`src/rtl/ahb_pkg.sv`:
```
// ahb_pkg: shared AHB-Lite transfer codes and SRAM slave geometry defaults
package ahb_pkg;
    localparam int ADDR_W_DEF   = 15;
    localparam int BANK_LSB_DEF = 17;
    localparam logic [1:0] HT_IDLE   = 2'd0;
    localparam logic [1:0] HT_BUSY   = 2'd1;
    localparam logic [1:0] HT_NONSEQ = 2'd2;
    localparam logic [1:0] HT_SEQ    = 2'd3;
    localparam logic [2:0] SZ_BYTE   = 3'd0;
    localparam logic [2:0] SZ_HALF   = 3'd1;
    localparam logic [2:0] SZ_WORD   = 3'd2;
endpackage

```
`src/rtl/ahb_lane_mask.sv`:
```
// ahb_lane_mask: little-endian byte-lane mask from transfer size and low address bits
module ahb_lane_mask
    import ahb_pkg::*;
(
    input  logic [2:0] hsize,
    input  logic [1:0] addr_lo,
    output logic [3:0] mask
);
    assign mask = hsize == SZ_BYTE ? 4'(4'b0001 << addr_lo)
                : hsize == SZ_HALF ? (addr_lo[1] ? 4'b1100 : 4'b0011)
                : 4'b1111;
endmodule

```
`src/rtl/ahb_sram.sv`:
```
// ahb_sram: AHB-Lite slave driving four banks of synchronous single-port SRAM
module ahb_sram
    import ahb_pkg::*;
#(
    parameter int ADDR_W   = ADDR_W_DEF,
    parameter int BANK_LSB = BANK_LSB_DEF
) (
    input  logic              HCLK,
    input  logic              HRESETn,
    input  logic              HSEL,
    input  logic [31:0]       HADDR,
    input  logic              HREADY,
    input  logic              HWRITE,
    input  logic [1:0]        HTRANS,
    input  logic [2:0]        HSIZE,
    input  logic [31:0]       HWDATA,
    output logic [31:0]       HRDATA,
    output logic              HREADYOUT,
    input  logic [31:0]       SRAMRDATA,
    output logic [3:0]        SRAMWEN,
    output logic [31:0]       SRAMWDATA,
    output logic              SRAMCS0,
    output logic              SRAMCS1,
    output logic              SRAMCS2,
    output logic              SRAMCS3,
    output logic [ADDR_W-1:0] SRAMADDR
);
    logic              accept, acc_wr, acc_rd;
    logic [3:0]        lane_mask;
    logic [ADDR_W-1:0] haddr_word, wr_addr, rd_addr;
    logic [1:0]        haddr_bank, wr_bank, rd_bank, bank;
    logic [3:0]        wr_mask;
    logic              wr_pend, rd_pend, cs_en;
    logic              unused_ok;

    assign accept     = HSEL & HTRANS[1] & HREADY;
    assign acc_wr     = accept & HWRITE;
    assign acc_rd     = accept & ~HWRITE;
    assign haddr_word = HADDR[ADDR_W+1:2];
    assign haddr_bank = HADDR[BANK_LSB+1:BANK_LSB];
    assign unused_ok  = ^{HADDR[31:BANK_LSB+2], HTRANS[0]};

    ahb_lane_mask u_lane_mask (
        .hsize   (HSIZE),
        .addr_lo (HADDR[1:0]),
        .mask    (lane_mask)
    );

    // Pending-write and collided-read bookkeeping; a read that lands on a write data phase is replayed next cycle
    always_ff @(posedge HCLK or negedge HRESETn) begin
        if (!HRESETn) begin
            wr_pend <= 1'b0;
            rd_pend <= 1'b0;
            wr_addr <= '0;
            wr_bank <= '0;
            wr_mask <= '0;
            rd_addr <= '0;
            rd_bank <= '0;
        end else begin
            wr_pend <= acc_wr;
            rd_pend <= acc_rd & wr_pend;
            if (acc_wr) begin
                wr_addr <= haddr_word;
                wr_bank <= haddr_bank;
                wr_mask <= lane_mask;
            end
            if (acc_rd & wr_pend) begin
                rd_addr <= haddr_word;
                rd_bank <= haddr_bank;
            end
        end
    end

    // SRAM port mux: write data phase wins, then replayed read, then a fresh read
    always_comb begin
        cs_en    = 1'b0;
        bank     = haddr_bank;
        SRAMADDR = haddr_word;
        SRAMWEN  = 4'b0000;
        if (wr_pend) begin
            cs_en    = 1'b1;
            bank     = wr_bank;
            SRAMADDR = wr_addr;
            SRAMWEN  = wr_mask;
        end else if (rd_pend) begin
            cs_en    = 1'b1;
            bank     = rd_bank;
            SRAMADDR = rd_addr;
        end else if (acc_rd) begin
            cs_en    = 1'b1;
        end
    end

    assign {SRAMCS3, SRAMCS2, SRAMCS1, SRAMCS0} = cs_en ? 4'(4'b0001 << bank) : 4'b0000;
    assign SRAMWDATA = HWDATA;
    assign HRDATA    = SRAMRDATA;
    assign HREADYOUT = ~rd_pend;
endmodule

```
`config.mk`:
```
export PLATFORM = asap7
export DESIGN_NAME = ahb_sram
export DESIGN_NICKNAME = d
export VERILOG_FILES = /design/src/rtl/ahb_pkg.sv /design/src/rtl/ahb_lane_mask.sv /design/src/rtl/ahb_sram.sv
export SDC_FILE = /design/constraint.sdc
export NUM_CORES = 1
export LEC_CHECK = 0
export ABC_CLOCK_PERIOD_IN_PS = 370
export BUFFER_PORTS_ARGS = -buffer_cell BUFx2_ASAP7_75t_R
export CORE_MARGIN = 1.5
export CORE_UTILIZATION = 49
export CORNER = BC
export CTS_CLUSTER_SIZE = 30
export DETAILED_ROUTE_END_ITERATION = 12
export PLACE_DENSITY = 0.87
export SLEW_MARGIN = 40
export SYNTH_ARGS = -nofsm -noshare
export SYNTH_HDL_FRONTEND = slang
export SYNTH_HIERARCHICAL = 1
export SYNTH_MINIMUM_KEEP_SIZE = 0
export SYNTH_SLANG_ARGS = --single-unit
```
`constraint.sdc`:
```
# times in ps, capacitances in fF
create_clock -name HCLK -period 370 [get_ports HCLK]
set_input_delay 74 -clock HCLK [delete_from_list [all_inputs] [get_ports HCLK]]
set_output_delay 74 -clock HCLK [all_outputs]
set_load 2 [all_outputs]
```
* Yosys cells after proc, flatten, opt, wreduce, memory -nomap -nowiden *
Cells that the tools add are included.

cells by class
  equal/unequal tests = 1
  shift-type cells = 2
  mux-type cells = 12
  bitwise gates (word level) = 7
  reductions and logical operators = 1

operator list
  operator               number
  $mux W15               2
  $mux W4                5
  $shl A1 B2 Y4 const A  2
  $and A1 B1 Y1          5
  $mux W2                2
  $eq A3 B1 Y1 const B   1
  $logic_not A3 Y1       1
  $mux W1                3
  $not A1 Y1             2

storage, ports and cells
  register bits after elaboration = 40
  input bits = 106
  output and inout bits = 88
  logic and storage cells = 30

* Depth between registers and ports, before layout *
Gate-level depths: netlist of the first run.

  depth after elaboration = 7
  mapped depth = 6
  depth with buffers taken out = 4

* Cells and area by module *
Netlist of the first run, hierarchy kept.

modules (own cells, without submodules)
  module         times used  cells each  area an instance (um^2)  sequential area each (um^2)
  ahb_sram       1           297         38.477                   15.163
  ahb_lane_mask  1           10          0.889                    0.000

* Least setup slack after synthesis of the first run *
OpenSTA, ideal clock, no wires.

  kind = input-to-output
  start point = input HWRITE
  end point = output SRAMCS0
  arrival = 152.7 ps
  data required time = 296.0 ps
  path slack = 143.3 ps
  stages = 4
  path buffers = 2
  cells stage by stage = BUFx3 BUFx2 OR4x1 AOI22x1

on the way
  longest elaborated chain between the ends = 6

RTL lines
  element        line            source
  from (decl)    ahb_sram.sv:13  input logic HWRITE,
  $not A1 Y1     ahb_sram.sv:38  assign acc_rd = accept & ~HWRITE;
  $and A1 B1 Y1  ahb_sram.sv:38
  $mux W1        ahb_sram.sv:89  end else if (acc_rd) begin
  $mux W1        ahb_sram.sv:85  end else if (rd_pend) begin
  $mux W1        ahb_sram.sv:80  if (wr_pend) begin
  $mux W4        ahb_sram.sv:94  assign {SRAMCS3, SRAMCS2, SRAMCS1, SRAMCS0} = cs_en ? 4'(4'b0001 << bank) : 4'b0000;
  to (decl)      ahb_sram.sv:22  output logic SRAMCS0,

Every way passes these cells.

* Worst setup path in the final report of the first run *
  start point = register rd_pend
  end point = output SRAMCS1

on the way
  longest elaborated chain between the ends = 4
  elaborated cells on any way between the ends = 6
  classes of those cells = shift: 1; mux: 5

RTL lines
  element                 line            source
  from (decl)             ahb_sram.sv:33  logic wr_pend, rd_pend, cs_en;
  from (signal assigned)  ahb_sram.sv:61  rd_pend <= acc_rd & wr_pend;
  $mux W2                 ahb_sram.sv:85
  $mux W2                 ahb_sram.sv:80
  $shl A1 B2 Y4           ahb_sram.sv:94
  $mux W4 (*)             ahb_sram.sv:94
  to (decl)               ahb_sram.sv:23  output logic SRAMCS1,

Every way passes the cells marked *; elsewhere a longest branch is shown, timed or not.

==> metrics.csv, run 1 <==
metric,value,unit
core area,77.0,µm²
vias in the first global route,2543,
Ant. Diodes,0,
Net Switching,0.120,mW
Final Cell Area,40.9,µm²
worst ir drop on vdd,2.22,mV
"area leader, netlist",DFFASRHQNx1,
minimum clock period,316,ps
f_max,3170,MHz
Final #Nets,430,
ys async rst share,1.00,
post_cts resized,0,
Final setup viols,0,
WP data required,296,ps
CP max stage delay,76,ps
IO Port Bufs,51,
Initial Utilization,0.511,
die area,143,µm²
crit path max-delay cell type,DFFASRHQNx1,
DP Wirelength,523,µm
Power Total,0.374,mW
detailed-route wire length,722,µm
RD Place Congestion,0.525,
arrival time at the worst endpoint,242,ps
row count,32,
largest net degree at the start of global routing,41,
Worst setup EP type,primary output,
final hold vios,0,
TritonRoute pass-1 iters,4,
"Cell Area, Placed",40.2,µm²
H-tree depth,2,
sequential share of power,0.498,
Die H,12.0,µm
Syn Inst Count,307,
power per cell area,9160,nW/µm²
Mapped Area,39.4,µm²
Die Wd,12.0,µm
post-route ant nets,0,
status,"complete, no violations",
worst hold path class,reg -> reg,
combinational share of power,0.261,
CTS tree,built,
"top cells by area, synth","DFFASRHQNx1 39%, BUFx2 14%, NOR2x1 5.8%",
CP cell instances,BUFx3 > OA21x2 > AO21x1 > AOI22x1 > BUFx2,
Clock Skews,2.54,ps
cts hold-fix bufs,0,
Starting DRT DRC Count,74,
"Clk Latency, worst-skew pair",38,ps
Synth Flop Type,DFFASRHQNx1,
Area growth syn-to-layout,3.85,%
RSZ-0062 raised after global routing,false,
Place WS,97.9,ps
Overflow after GRT,0,
routed vias/inst,6.75,
post-synth top area share,0.385,
sw frac,0.321,
setup ws final,54.5,ps
postcts setup bufs,0,
total negative slack,0,ps
worst path bufs/invs,2,
Filler cells,418,
internal cell power,0.254,mW
# DRC,0,
most frequent cell after synthesis,BUFx2,
max-cap violation count,0,
DR vias,2619,
io pins,194,
synth unique cells,30,
Setup Crit Path Kind,reg -> out,
WL/cell,1.86,µm
synthesized area per cell,0.128,µm²
final period utilization,0.853,
layout cell share with drive strength beyond 1,0.343,
Root Buffer,BUFx2,
"top cells by count, synth","74 x BUFx2, 40 x DFFASRHQNx1, 26 x NOR2x1",
critical path launch point type,register,
Worst Tran Pin Value,134,ps
Yosys warning count,33,
CTS Sinks,40,
worst-case clock buffer depth,2,
synthesized flop and latch total,40,
first-pass GRT wire length,1170,µm
"delay-heaviest family, CP",flip-flops,
Worst Path Max Fanout,28,
CTS Buf Count,5,
Rel. slew slack,0.582,
sequential share of the synthesized area,0.385,
Pins Over Slew Limit,0,
gr usage total,0.0631,
clk slew on worst S/H paths,26,ps
Leakage,18.9,nW
Clock Power Share,0.241,
==> placed cells by master (no fill, tap or decap) <==
| cell type | synthesis | final |
|---|---|---|
| OAI22x1 | 1 | 1 |
| OA211x2 | 16 | 16 |
| OR3x1 | 4 | 4 |
| OAI21x1 | 1 | 1 |
| OR2x2 | 1 | 1 |
| OA21x2 | 22 | 22 |
| INVx1 | 22 | 22 |
| AO31x2 | 1 | 1 |
| OR3x2 | 2 | 2 |
| AND3x4 | 2 | 2 |
| AND5x1 | 2 | 2 |
| DFFASRHQNx1 | 40 | 40 |
| BUFx3 | 4 | 4 |
| INVx2 | 1 | 1 |
| BUFx6f | 3 | 1 |
| BUFx2 | 74 | 57 |
| BUFx12 | 0 | 1 |
| AND4x1 | 1 | 1 |
| AO21x1 | 21 | 21 |
| NOR2x1 | 26 | 26 |
| NAND2x1 | 18 | 18 |
| OR4x1 | 19 | 19 |
| AND2x2 | 1 | 1 |
| NAND3x1 | 1 | 1 |
| AOI21x1 | 15 | 15 |
| AOI22x1 | 2 | 2 |
| TIEHIx1 | 1 | 40 |
| INVx8 | 1 | 1 |
| OA22x2 | 1 | 1 |
==> kinds of logic (layout without fill, tap and decap cells) <==
kind of cell | Yosys count | after routing | share of synthesized area
AO/OA/AOI/OAI | 80 | 80 | 0.219
buffers and inverters | 109 | 87 | 0.206
flip-flops | 40 | 40 | 0.385
other | 1 | 40 | 0.00111
AND/OR/NAND/NOR | 77 | 77 | 0.189
==> worst paths after layout <==
check | startpoint | end | slack (ps) | cells after the start
setup / recovery | rd_pend | SRAMCS1 | 54 | 5
hold / removal | rd_bank[0] | rd_bank[0] | 42 | 1
setup reg to reg | wr_pend | rd_addr[3] | 212 | 3
hold reg to reg | rd_bank[0] | rd_bank[0] | 42 | 1
max in group asynchronous | HRESETn | wr_addr[6] | 287 | 1
min in group asynchronous | HRESETn | wr_addr[3] | 56 | 1
==> per-layer routing <==
layer / vias up / routed length (µm) / global-route usage
M5: 32 / 59 / 0.0307
M1: 959 / - / -
M6: 0 / 5 / 0.00810
M4: 125 / 89 / 0.0323
M7: - / 0 / 0
M2: 1346 / 248 / 0.127
M3: 157 / 318 / 0.118
==> metrics by stage <==
| stage | std cells | hold slack (ps) | utilization |
|---|---|---|---|
| 2_1_floorplan | 346 | 39.2 | - |
| 3_3_place_gp | 381 | 40.4 | 0.522 |
| 3_5_place_dp | 381 | 41.8 | 0.522 |
| 4_1_cts | 388 | 42.2 | 0.531 |
| 5_1_grt | 388 | 43.9 | 0.531 |
| 6_report | 388 | 42.4 | 0.531 |
==> power groups by stage <==
stage               registers [mW]  logic (mW)  clock network [mW]
floorplan                    0.188      0.0977                   0
global route                 0.188       0.103              0.0950
finish                       0.187      0.0976              0.0903
global placement             0.190      0.0959                   0
CTS                          0.187      0.0979              0.0913
detailed placement           0.190      0.0975                   0
==> sequential cells by signal, indices dropped and copies added (netlist names) <==
signal and flops:
wr_pend 1, wr_bank 2, wr_mask 4, wr_addr 15, rd_bank 2, rd_addr 15, rd_pend 1
==> cell type report <==
class                      instances  area (µm²)  share of cell area
multi-input combinational        157        16.1               0.393
sequential                        40        15.2               0.371
timing repair buffer              56        4.21               0.103
tap                               64        1.87              0.0456
tie                               40        1.75              0.0428
inverter                          24        1.17              0.0285
clock buffer                       7       0.671              0.0164
Power figures use the tool's default switching activity.
==> inputs of run 2 (changes only) <==
--- a/config.mk
+++ b/config.mk
@@ -13,6 +13,7 @@
 export CTS_CLUSTER_SIZE = 30
 export DETAILED_ROUTE_END_ITERATION = 12
 export PLACE_DENSITY = 0.87
+export RECOVER_POWER = 25
 export SLEW_MARGIN = 40
 export SYNTH_ARGS = -nofsm -noshare
 export SYNTH_HDL_FRONTEND = slang
==> metrics.csv, run 2 (same netlist as run 1, synthesis figures left out) <==
metric,value,unit,change
sequential share of power,0.499,,was 0.498
worst ir drop on vdd,2.23,mV,was 2.22 mV
Final #Nets,430,,unchanged
Finished Layout Cells,388,,unchanged
layout cell share with drive strength beyond 1,0.340,,was 0.343
final core utilization,0.530,,was 0.531
H-tree depth,2,,unchanged
Leakage,18.8,nW,was 18.9 nW
postcts setup bufs,0,,unchanged
max-cap violation count,0,,unchanged
CTS tree,built,,unchanged
WP data required,296,ps,about the same
die area,143,µm²,unchanged
Clock Power Share,0.241,,about the same
"Clk Latency, worst-skew pair",38,ps,about the same
Root Buffer,BUFx2,,unchanged
Initial Utilization,0.511,,unchanged
# DRC,0,,unchanged
post-route ant nets,0,,unchanged
largest registers,"rd_addr x15, wr_addr x15, wr_mask x4",,unchanged
Setup Crit Path Kind,reg -> out,,unchanged
DP Wirelength,523,µm,unchanged
Worst Path Max Fanout,28,,unchanged
final period utilization,0.853,,about the same
M4 WL,88,µm,was 89 µm
Die H,12.0,µm,unchanged
most common library cell in the layout ignoring fill and taps,BUFx2,,unchanged
first-pass GRT wire length,1170,µm,unchanged
final hold vios,0,,unchanged
Rel. slew slack,0.573,,was 0.582
Power Total,0.374,mW,about the same
combinational share of power,0.261,,about the same
routed vias/inst,6.72,,was 6.75
RSZ-0062 raised after global routing,false,,unchanged
worst hold path class,reg -> reg,,unchanged
f_max,3170,MHz,about the same
TritonRoute pass-1 iters,3,,was 4
minimum clock period,316,ps,about the same
DR vias,2607,,was 2619
Clock Skews,2.72,ps,was 2.54 ps
Net Switching,0.120,mW,about the same
clk slew on worst S/H paths,26,ps,about the same
vias in the first global route,2543,,unchanged
Area growth syn-to-layout,3.56,%,was 3.85%
status,"complete, no violations",,unchanged
Die Wd,12.0,µm,unchanged
post_cts resized,0,,unchanged
Filler cells,420,,was 418
RD Place Congestion,0.525,,unchanged
Pins Over Slew Limit,0,,unchanged
gr usage total,0.0631,,unchanged
Worst Tran Pin Value,137,ps,was 134 ps
CTS Buf Count,5,,unchanged
worst-case clock buffer depth,2,,unchanged
M2 Wirelength,246,µm,was 248 µm
largest net degree at the start of global routing,41,,unchanged
arrival time at the worst endpoint,242,ps,about the same
Register Area,15.2,µm²,unchanged
Placed Cells,381,,unchanged
CTS Sinks,40,,unchanged
Final setup viols,0,,unchanged
internal cell power,0.254,mW,about the same
power per cell area,9180,nW/µm²,was 9160 nW/µm²
M3 wire len,318,µm,unchanged
row count,32,,unchanged
IO Port Bufs,51,,unchanged
Multi-input gate area,15.9,µm²,was 16.1 µm²
cts hold-fix bufs,0,,unchanged
Worst setup EP type,primary output,,unchanged
WL/cell,1.86,µm,about the same
Ant. Diodes,0,,unchanged
detailed-route wire length,720,µm,was 722 µm
critical path launch point type,register,,unchanged
core area,77.0,µm²,unchanged
Overflow after GRT,0,,unchanged
total negative slack,0,ps,unchanged
io pins,194,,unchanged
most frequent cells in the layout,"57 x BUFx2, 40 x DFFASRHQNx1, 40 x TIEHIx1",,unchanged
Starting DRT DRC Count,85,,was 74
sw frac,0.321,,about the same
==> run 2: changes by cell type in the layout (fill, tap and decap cells not counted) <==
| cell | delta |
|---|---|
| AND3x4 | -1 |
| AND3x1 | +1 |
==> run 2: final cells by class <==
cell class,instances,share of cell area
Clock buffer,7,0.0165
Tap cell,64,0.0458
Tie cell,40,0.0429
Multi-Input combinational cell,157,0.391
Inverter,24,0.0286
Timing Repair Buffer,56,0.103
Sequential cell,40,0.372
==> run 2: through the flow <==
stage,area [µm²],setup WS [ps],hold WS (ps)
4_1_cts,40.9,56.7,42.2
3_5_place_dp,40.2,97.9,41.8
3_3_place_gp,40.2,98.7,40.4
5_1_grt,40.8,45.3,43.9
2_1_floorplan,41.1,143,39.2
6_report,40.8,54.4,42.5
==> run 2: worst max-delay path, stage by stage (launching register included) <==
cell         delay, ps
DFFASRHQNx1         77
BUFx3               41
NAND2x1             14
OR4x1               30
AOI22x1             12
BUFx2               17
==> run 2: power groups by stage <==
stage          logic (mW)  registers (mW)  clock network, mW
3_5_place_dp       0.0975           0.190                  0
4_1_cts            0.0979           0.187             0.0913
5_1_grt             0.103           0.188             0.0950
6_report           0.0975           0.187             0.0901
3_3_place_gp       0.0959           0.190                  0
2_1_floorplan      0.0977           0.188                  0
==> run 2: final timing paths <==
| kind | start | cells past startpoint | slack [ps] | endpoint |
|---|---|---|---|---|
| setup / recovery | rd_pend | 5 | 54 | SRAMCS0 |
| hold / removal | rd_bank[0] | 1 | 42 | rd_bank[0] |
| setup reg to reg | wr_pend | 3 | 178 | rd_addr[3] |
| hold reg to reg | rd_bank[0] | 1 | 42 | rd_bank[0] |
| max in group asynchronous | HRESETn | 1 | 285 | wr_addr[11] |
| min in group asynchronous | HRESETn | 1 | 54 | wr_addr[3] |
==> run 2: layer usage <==
metal / global-route usage / share of wire
M2: 0.127 / 0.34
M3: 0.118 / 0.44
M4: 0.0323 / 0.12
M5: 0.0307 / 0.082
M6: 0.00810 / 0.0069
M7: 0 / 0
==> inputs of run 3 (changes only) <==
--- a/config.mk
+++ b/config.mk
@@ -8,15 +8,13 @@
 export ABC_CLOCK_PERIOD_IN_PS = 370
 export BUFFER_PORTS_ARGS = -buffer_cell BUFx2_ASAP7_75t_R
 export CORE_MARGIN = 1.5
-export CORE_UTILIZATION = 49
+export CORE_UTILIZATION = 48
 export CORNER = BC
 export CTS_CLUSTER_SIZE = 30
 export DETAILED_ROUTE_END_ITERATION = 12
-export PLACE_DENSITY = 0.87
+export PLACE_DENSITY = 0.86
 export RECOVER_POWER = 25
 export SLEW_MARGIN = 40
 export SYNTH_ARGS = -nofsm -noshare
 export SYNTH_HDL_FRONTEND = slang
-export SYNTH_HIERARCHICAL = 1
-export SYNTH_MINIMUM_KEEP_SIZE = 0
 export SYNTH_SLANG_ARGS = --single-unit
==> metrics.csv, run 3 <==
metric,value,unit,change
Clock Skews,3.47,ps,was 2.72 ps
synth unique cells,30,,unchanged
max-cap violation count,0,,unchanged
Mapped Area,39.0,µm²,was 39.4 µm²
DP Wirelength,506,µm,was 523 µm
Ant. Diodes,0,,unchanged
Filler cells,417,,was 420
Root Buffer,BUFx2,,unchanged
"area leader, netlist",DFFASRHQNx1,,unchanged
CP cell instances,BUFx3 > NAND2x1 > OA211x2 > AOI21x1 > BUFx2,,was BUFx3 > NAND2x1 > OR4x1 > AOI22x1 > BUFx2
Die H,12.0,µm,about the same
RSZ-0062 raised after global routing,false,,unchanged
crit path max-delay cell type,DFFASRHQNx1,,unchanged
routed vias/inst,6.90,,was 6.72
first-pass GRT wire length,1170,µm,about the same
CTS Buf Count,5,,unchanged
H-tree depth,2,,unchanged
internal cell power,0.276,mW,was 0.254 mW
Multi-input gate area,16.0,µm²,was 15.9 µm²
Worst Path Max Fanout,27,,was 28
RD Place Congestion,0.536,,was 0.525
clk slew on worst S/H paths,26,ps,about the same
Starting DRT DRC Count,86,,was 85
WP data required,296,ps,about the same
Final #Nets,426,,was 430
worst-case clock buffer depth,2,,unchanged
io pins,194,,unchanged
TritonRoute pass-1 iters,4,,was 3
postcts setup bufs,0,,unchanged
IO Port Bufs,51,,unchanged
"delay-heaviest family, CP",flip-flops,,unchanged
status,"complete, no violations",,unchanged
Net Switching,0.122,mW,was 0.120 mW
detailed-route wire length,721,µm,was 720 µm
ys async rst share,1.00,,unchanged
post_cts resized,0,,unchanged
setup ws final,64.2,ps,was 54.4 ps
"top cells by area, synth","DFFASRHQNx1 39%, BUFx2 14%, NOR2x1 5.4%",,"was DFFASRHQNx1 39%, BUFx2 14%, NOR2x1 5.8%"
"Clk Latency, worst-skew pair",39,ps,was 38 ps
worst hold path class,reg -> reg,,unchanged
f_max,3270,MHz,was 3170 MHz
layout cell share with drive strength beyond 1,0.346,,was 0.340
Synth Flop Type,DFFASRHQNx1,,unchanged
worst ir drop on vdd,2.06,mV,was 2.23 mV
Setup Crit Path Kind,reg -> out,,unchanged
sw frac,0.307,,was 0.321
Final setup viols,0,,unchanged
Place WS,90.2,ps,was 97.9 ps
cts hold-fix bufs,0,,unchanged
largest registers,"rd_addr x15, wr_addr x15, wr_mask x4",,unchanged
Clock Power Share,0.306,,was 0.241
most frequent cells in the layout,"56 x BUFx2, 40 x DFFASRHQNx1, 40 x TIEHIx1",,"was 57 x BUFx2, 40 x DFFASRHQNx1, 40 x TIEHIx1"
vias in the first global route,2405,,was 2543
Initial Utilization,0.503,,was 0.511
critical path launch point type,register,,unchanged
Register Area,15.2,µm²,unchanged
Pins Over Slew Limit,0,,unchanged
final hold vios,0,,unchanged
post-route ant nets,0,,unchanged
Overflow after GRT,0,,unchanged
CTS tree,built,,unchanged
total negative slack,0,ps,unchanged
Yosys warning count,1,,was 33
# DRC,0,,unchanged
final period utilization,0.826,,was 0.853
sequential share of the synthesized area,0.389,,was 0.385
post-synth top area share,0.389,,was 0.385
DR vias,2656,,was 2607
synthesized area per cell,0.129,µm²,was 0.128 µm²
Syn Inst Count,302,,was 307
core area,77.4,µm²,was 77.0 µm²
synthesized flop and latch total,40,,unchanged
CP max stage delay,77,ps,about the same
most frequent cell after synthesis,BUFx2,,unchanged
Leakage,19.0,nW,was 18.8 nW
Die Wd,12.0,µm,about the same
CTS Sinks,40,,unchanged
die area,144,µm²,was 143 µm²
minimum clock period,306,ps,was 316 ps
WL/cell,1.87,µm,was 1.86 µm
combinational share of power,0.235,,was 0.261
row count,32,,unchanged
worst path bufs/invs,2,,unchanged
power per cell area,9700,nW/µm²,was 9180 nW/µm²
most common library cell in the layout ignoring fill and taps,BUFx2,,unchanged
sequential share of power,0.459,,was 0.499
"top cells by count, synth","75 x BUFx2, 40 x DFFASRHQNx1, 24 x NOR2x1",,"was 74 x BUFx2, 40 x DFFASRHQNx1, 26 x NOR2x1"
arrival time at the worst endpoint,232,ps,was 242 ps
Worst setup EP type,primary output,,unchanged
Rel. slew slack,0.531,,was 0.573
Area growth syn-to-layout,5.39,%,was 3.56%
gr usage total,0.0589,,was 0.0631
Worst Tran Pin Value,150,ps,was 137 ps
largest net degree at the start of global routing,41,,unchanged
[run 3: power groups by stage]
stage          Clock [mW]  Sequential (mW)  Combinational, mW
3_3_place_gp            0            0.186             0.0923
5_1_grt             0.127            0.185             0.0986
3_5_place_dp            0            0.187             0.0936
4_1_cts             0.122            0.183             0.0941
6_report            0.122            0.183             0.0936
2_1_floorplan           0            0.185             0.0938
[run 3: final timing paths]
path,from,to,slack (ps),depth (start not counted)
max,rd_pend,SRAMADDR[1],64,5
min,wr_mask[1],wr_mask[1],41,1
max reg2reg,wr_pend,rd_addr[2],156,4
min reg2reg,wr_mask[1],wr_mask[1],41,1
max in group asynchronous,HRESETn,rd_addr[1],282,1
min in group asynchronous,HRESETn,wr_addr[5],50,1
[run 3: layer usage]
layer,wire [µm],GRT usage,share of wire
M2,265,0.133,0.37
M3,329,0.110,0.46
M4,82,0.0238,0.11
M5,39,0.0192,0.054
M6,4,0.00554,0.0055
M7,0,0,0
[run 3: kinds of logic (layout without fill, tap and decap cells)]
group                  Yosys count  count (layout)  synth area share
AOI/OAI and AO/OA               82              82             0.236
DFF                             40              40             0.389
buffers and inverters          107              87             0.197
other                            1              40           0.00112
and+or+nand+nor                 72              72             0.177
[run 3: final cells by class]
type	instances	area share
clock buffer	8	0.0245
timing repair buffer	55	0.0991
sequential	40	0.369
tie	40	0.0426
inverter	24	0.0288
tap	64	0.0455
multi-input combinational	154	0.390
[run 3: stage by stage]
stage          power [mW]  cells  cell area [µm²]  hold WS (ps)   util
2_1_floorplan       0.278    341             40.7          38.5      -
3_3_place_gp        0.278    377             40.1          39.5  0.518
3_5_place_dp        0.281    377             40.1          40.2  0.518
4_1_cts             0.400    385             41.1          40.7  0.531
5_1_grt             0.410    385             41.1          42.3  0.530
6_report            0.398    385             41.1          40.6  0.530
